### config.mk
export PLATFORM = ihp-sg13g2
export DESIGN_NAME = pool2x2_stream
export DESIGN_NICKNAME = d
export VERILOG_FILES = /design/src/rtl/pool2x2_stream.sv
export SDC_FILE = /design/constraint.sdc
export NUM_CORES = 2
export LEC_CHECK = 0
export ABC_AREA = 1
export BUFFER_PORTS_ARGS = -buffer_cell sg13g2_buf_2
export CAP_MARGIN = 40
export CORE_ASPECT_RATIO = 1.4
export CORE_MARGIN = 20
export CORE_UTILIZATION = 61
export CTS_CLUSTER_SIZE = 7
export DETAILED_ROUTE_END_ITERATION = 16
export HOLD_SLACK_MARGIN = 0.12
export PLACE_DENSITY = 0.83
export SKIP_CTS_REPAIR_TIMING = 1
export SYNTH_ARGS = -nofsm -noshare
export SYNTH_HDL_FRONTEND = slang
export SYNTH_SLANG_ARGS = --single-unit
### constraint.sdc
create_clock -name clk -period 3.4 [get_ports clk]
set_input_delay 0.68 -clock clk [delete_from_list [all_inputs] [get_ports clk]]
set_output_delay 0.68 -clock clk [all_outputs]
set_load 0.01 [all_outputs]
### src/rtl/pool2x2_stream.sv
// pool2x2_stream: 2x2 stride-2 max/average pooling over a raster pixel stream with valid/ready handshakes.
//
// Ports:
//   clk, rst               clock and synchronous active-high reset
//   mode                   0 = max, 1 = average, latched on the accepted (0,0) beat
//   in_valid/in_ready      input handshake, in_ready = !out_valid || out_ready
//   in_sof                 start of frame; on any position other than (0,0) it restarts the frame
//   in_data                CH signed DW-bit channels, channel c at [c*DW +: DW]
//   out_valid/out_ready    output handshake, out_data/out_last held while stalled
//   out_data               pooled pixel, same packing as in_data
//   out_last               marks the last pooled pixel of a frame
//   frame_err              one-cycle pulse after an in_sof beat that was not at (0,0)
module pool2x2_stream #(
  parameter int CH = 16,
  parameter int DW = 8,
  parameter int IN_WIDTH = 8,
  parameter int IN_HEIGHT = 8
) (
  input  logic             clk,
  input  logic             rst,
  input  logic             mode,
  input  logic             in_valid,
  output logic             in_ready,
  input  logic             in_sof,
  input  logic [CH*DW-1:0] in_data,
  output logic             out_valid,
  input  logic             out_ready,
  output logic [CH*DW-1:0] out_data,
  output logic             out_last,
  output logic             frame_err
);
  localparam int CW = IN_WIDTH > 2 ? $clog2(IN_WIDTH) : 1;
  localparam int RW = IN_HEIGHT > 2 ? $clog2(IN_HEIGHT) : 1;
  localparam int LBD = IN_WIDTH / 2;
  localparam int LW = LBD > 1 ? $clog2(LBD) : 1;
  logic [CW-1:0] col, pc;
  logic [RW-1:0] row, pr;
  logic [LW-1:0] li;
  logic mode_q, accept, restart, col_end, row_end;
  logic signed [DW:0] left [CH];
  logic signed [DW:0] lb [LBD][CH];
  logic signed [DW:0] xw [CH];
  logic signed [DW:0] pw [CH];
  logic [CH*DW-1:0] res;
  // Max keeps the larger operand; average accumulates a sum that is rounded only at the end.
  function automatic logic signed [DW+1:0] op(input logic signed [DW+1:0] a, input logic signed [DW+1:0] b, input logic m);
    return m ? a + b : (a > b ? a : b);
  endfunction
  assign in_ready = !out_valid || out_ready;
  assign accept = in_valid && in_ready;
  // An in_sof away from (0,0) forces this beat to be treated as the first pixel of a new frame.
  assign restart = in_sof && (col != '0 || row != '0);
  assign pc = restart ? '0 : col;
  assign pr = restart ? '0 : row;
  assign li = LW'(pc >> 1);
  assign col_end = pc == CW'(IN_WIDTH - 1);
  assign row_end = pr == RW'(IN_HEIGHT - 1);
  for (genvar c = 0; c < CH; c++) begin : g_ch
    logic signed [DW-1:0] x;
    logic signed [DW+1:0] p1, p2, r;
    logic unused;
    assign x = in_data[c*DW +: DW];
    assign p1 = op({left[c][DW], left[c]}, {{2{x[DW-1]}}, x}, mode_q);
    assign p2 = op({lb[li][c][DW], lb[li][c]}, p1, mode_q);
    // Adding 2 before the arithmetic shift rounds the quarter-sum half up.
    assign r = p2 + (DW+2)'(2);
    assign res[c*DW +: DW] = mode_q ? r[DW+1:2] : p2[DW-1:0];
    assign xw[c] = {x[DW-1], x};
    assign pw[c] = p1[DW:0];
    assign unused = ^{r[1:0], p2[DW+1:DW], p1[DW+1]};
  end
  // Datapath storage needs no reset: every entry is written before it is read within a frame.
  always_ff @(posedge clk) begin
    if (accept && !pc[0])
      for (int c = 0; c < CH; c++) left[c] <= xw[c];
    if (accept && !pr[0] && pc[0])
      for (int c = 0; c < CH; c++) lb[li][c] <= pw[c];
  end
  always_ff @(posedge clk) begin
    if (rst) begin
      col <= '0;
      row <= '0;
      mode_q <= 1'b0;
      out_valid <= 1'b0;
      out_data <= '0;
      out_last <= 1'b0;
      frame_err <= 1'b0;
    end else begin
      frame_err <= accept && restart;
      if (accept) begin
        if (pc == '0 && pr == '0) mode_q <= mode;
        col <= col_end ? '0 : pc + 1'b1;
        row <= col_end ? (row_end ? '0 : pr + 1'b1) : pr;
      end
      if (accept && pr[0] && pc[0]) begin
        out_valid <= 1'b1;
        out_data <= res;
        out_last <= col_end && row_end;
      end else if (out_ready) begin
        out_valid <= 1'b0;
        out_last <= 1'b0;
      end
    end
  end
endmodule

==> flow_summary.toml <==
[timing]
fmax_ghz = 0.3138
setup_viol = 0
period_share = 0.9374
slew_violations = 0
relSlewSlack = 0.8270
report.final.hold_viol_count = 0
finalClockSkew_ps = 33.71
drv_fanout = 1
holdWs_ps = 300.6
post-route-min-period_ps = 3187
tightestPinTransition_ps = 433.7

[floorplan]
ios = 266
start_util = 0.6165
die_w_um = 399.6
num_rows = 132
tap_cells = 0
dieHeight_um = 543.5
dieArea_sq_um = 217200
core_sq_um = 179100

[setup_path]
crit_path_start_kind = "primary input"
endpoint = "out_data[93]"
critPathRequiredTime_ps = 3670
slowest_stage = "buf_1"
cp_data_arrival_time_ps = 3460
end_kind = "flop"
r2r_start = "left[11][2]"
cp_num_cells = 30
crit_type = "in -> reg"
cp_max_fo = 7
slowest_delay_ps = 170
r2r_cells = 30
timing.rr.end = "out_data[93]"
critPathTopFamily = "simple AND/OR/NAND/NOR gates"
r2r_slack_ps = 320
crit_top_cell = "nand2_2"
worst-path-buf-inv = 7
startpoint = "in_data[92]"

[cts]
cts_sinks = 842
cts_tree = "built"
clock_path_buffers = 4
cts.clk_slew.worst_paths_ps = 20
clk_latency_ps = 430
root_buffer = "buf_16"
cts_buffers = 170
cts-htree-levels = 5

[global_route]
grt_usage = 0.1397
grt_remaining_overflow = 0
grt_max_degree = 17
antenna_found_initial = 1
grt_pass1_wl_um = 373200
grt_pass1_vias = 56200

[place]
gp_congestion = 0.5544
dp.cells = 9876
dpl.hpwl_um = 189800
portBuffers = 265
placed_area_sq_um = 117700

[status]
status = "complete, but fails checks"
failed_checks = "fanout limit"

[synthesis]
syn_inst = 8422
ys_seq_area_frac = 0.3735
ys.flop_type = "dfrbpq_1"
synth_top_cell_by_area = "dfrbpq_1"
yosysMostFrequentCell = "nand2_1"
ys_seq_elements = 842
synth_cell_types = 41
synth_comb_area_leader = "simple AND/OR/NAND/NOR gates"
synthMuxAreaShare = 0.001331
synth_compound_area_frac = 0.1478
yosysWarnings = 1
synth_area_leaders = "dfrbpq_1 (37%), nand2_1 (9.9%), a21oi_1 (7.9%)"
synthesis.area_sq_um = 110400
synth.top_cells.by_count = "nand2_1 (1503), a21oi_1 (961), nor2_1 (961), dfrbpq_1 (842), nand3_1 (643)"
syn_avg_cell_area_sq_um = 13.11
synth.top_cell.area_share = 0.3735
yosys.area_share.xor_xnor = 0.02773
synth-simple-area-share = 0.3204

[final_layout]
final_cell_count_no_fill = 10060
area_growth_pct = 13.92
stdcell_area_sq_um = 125800
final_nets = 10190
diodes = 0
finish.utilization = 0.7023
drive_gt1_frac = 0.1272

[drt]
drc = 0
metal2Wirelength_um = 124100
postRouteAntennaNets = 0
wl_metal4_um = 16640
drt_pre_antenna_iters = 7
wl_per_cell_um = 23.78
highest_layer = "Metal5"
drt-vias-per-instance = 5.919
totalWireLength_um = 239300
wl_metal3_um = 98420
drt_iter0_markers = 3779
vias = 59560

[power]
swShare = 0.2864
power.density_nw_per_um2 = 297.9
clkPwrFrac = 0.295
p_leak_nw = 4107
power_w = 0.03748
seqPwrFrac = 0.419
p_int_w = 0.02674
p_switching_w = 0.01073
vdd_drop_max_v = 0.01195
pwr-share-comb = 0.286

[job]
max_cap_viol_count = 0

[worst_hold_path]
hp-class = "reg -> reg"
==> tightest hold or removal path, cell delays in order (launching register included) <==
cell and delay [ps]:
dfrbpq_1 170, nor2_1 60, a21oi_1 30
==> kinds of logic after synthesis <==
group | count (synthesis)
simple gates | 4180
compound gates | 1721
buf+inv | 1459
flops | 842
xor+xnor | 211
mux | 8
other cells | 1
==> state kept, by name, summed over array words and instances (netlist names) <==
signal	cells
mode_q	1
left	128
out_last	1
col	3
row	3
frame_err	1
out_valid	1
lb	576
out_data	128
==> power groups by stage <==
stage                     combinational (W)  clock (W)  sequential (W)
final                                0.0107     0.0110          0.0157
after global routing                 0.0119     0.0115          0.0158
after CTS                            0.0105     0.0111          0.0157
after detailed placement             0.0104          0          0.0158
after global placement              0.00997          0          0.0157
after floorplan                     0.00863          0          0.0156
==> layout by cell type, fill, tap and decap left out, types with 49 or more instances in the layout <==
cell type and instances:
nand2b_1 117, nand2_2 472, buf_16 179, dfrbpq_1 841, tiehi 842, and2_1 65
nand2_1 1500, inv_1 589, nor2_2 49, xor2_1 77, buf_1 1019, a21oi_1 961
buf_2 350, nand3_1 643, xnor2_1 134, o21ai_1 501, a22oi_1 169, nor2_1 961
nor2b_1 71, and3_1 130
==> metrics by stage <==
step	setup WS (ps)	setup TNS (ps)
floorplan	184.5	0
global placement	-6.709	-11.00
detailed placement	-135.0	-3929
CTS	295.9	0
global route	-9.711	-9.711
finish	212.9	0
==> final cells by class <==
cell class | count | area [sq um]
clock buffers | 178 | 8074
fillers | 8704 | 53340
inverters | 661 | 3894
multi-input cells | 6120 | 54930
flip-flops and latches | 842 | 41250
tie cells | 842 | 6111
repair buffers | 1419 | 11550
==> worst min path at each step <==
stage | start | to | depth (start not counted)
after floorplan | left[13][1] | left[13][1] | 2
after global placement | left[14][7] | left[14][7] | 2
after detailed placement | lb[2][82] | lb[2][82] | 2
after CTS | lb[2][53] | lb[2][53] | 2
after global routing | in_data[120] | left[15][0] | 3
final | lb[3][142] | lb[3][142] | 2
==> per-layer routing <==
layer,global-route usage,vias up
Metal5,0,-
Metal4,0.008244,25
Metal3,0.2059,2502
Metal2,0.3601,26840
Metal1,-,30200
(Power assumes the default switching activity.)
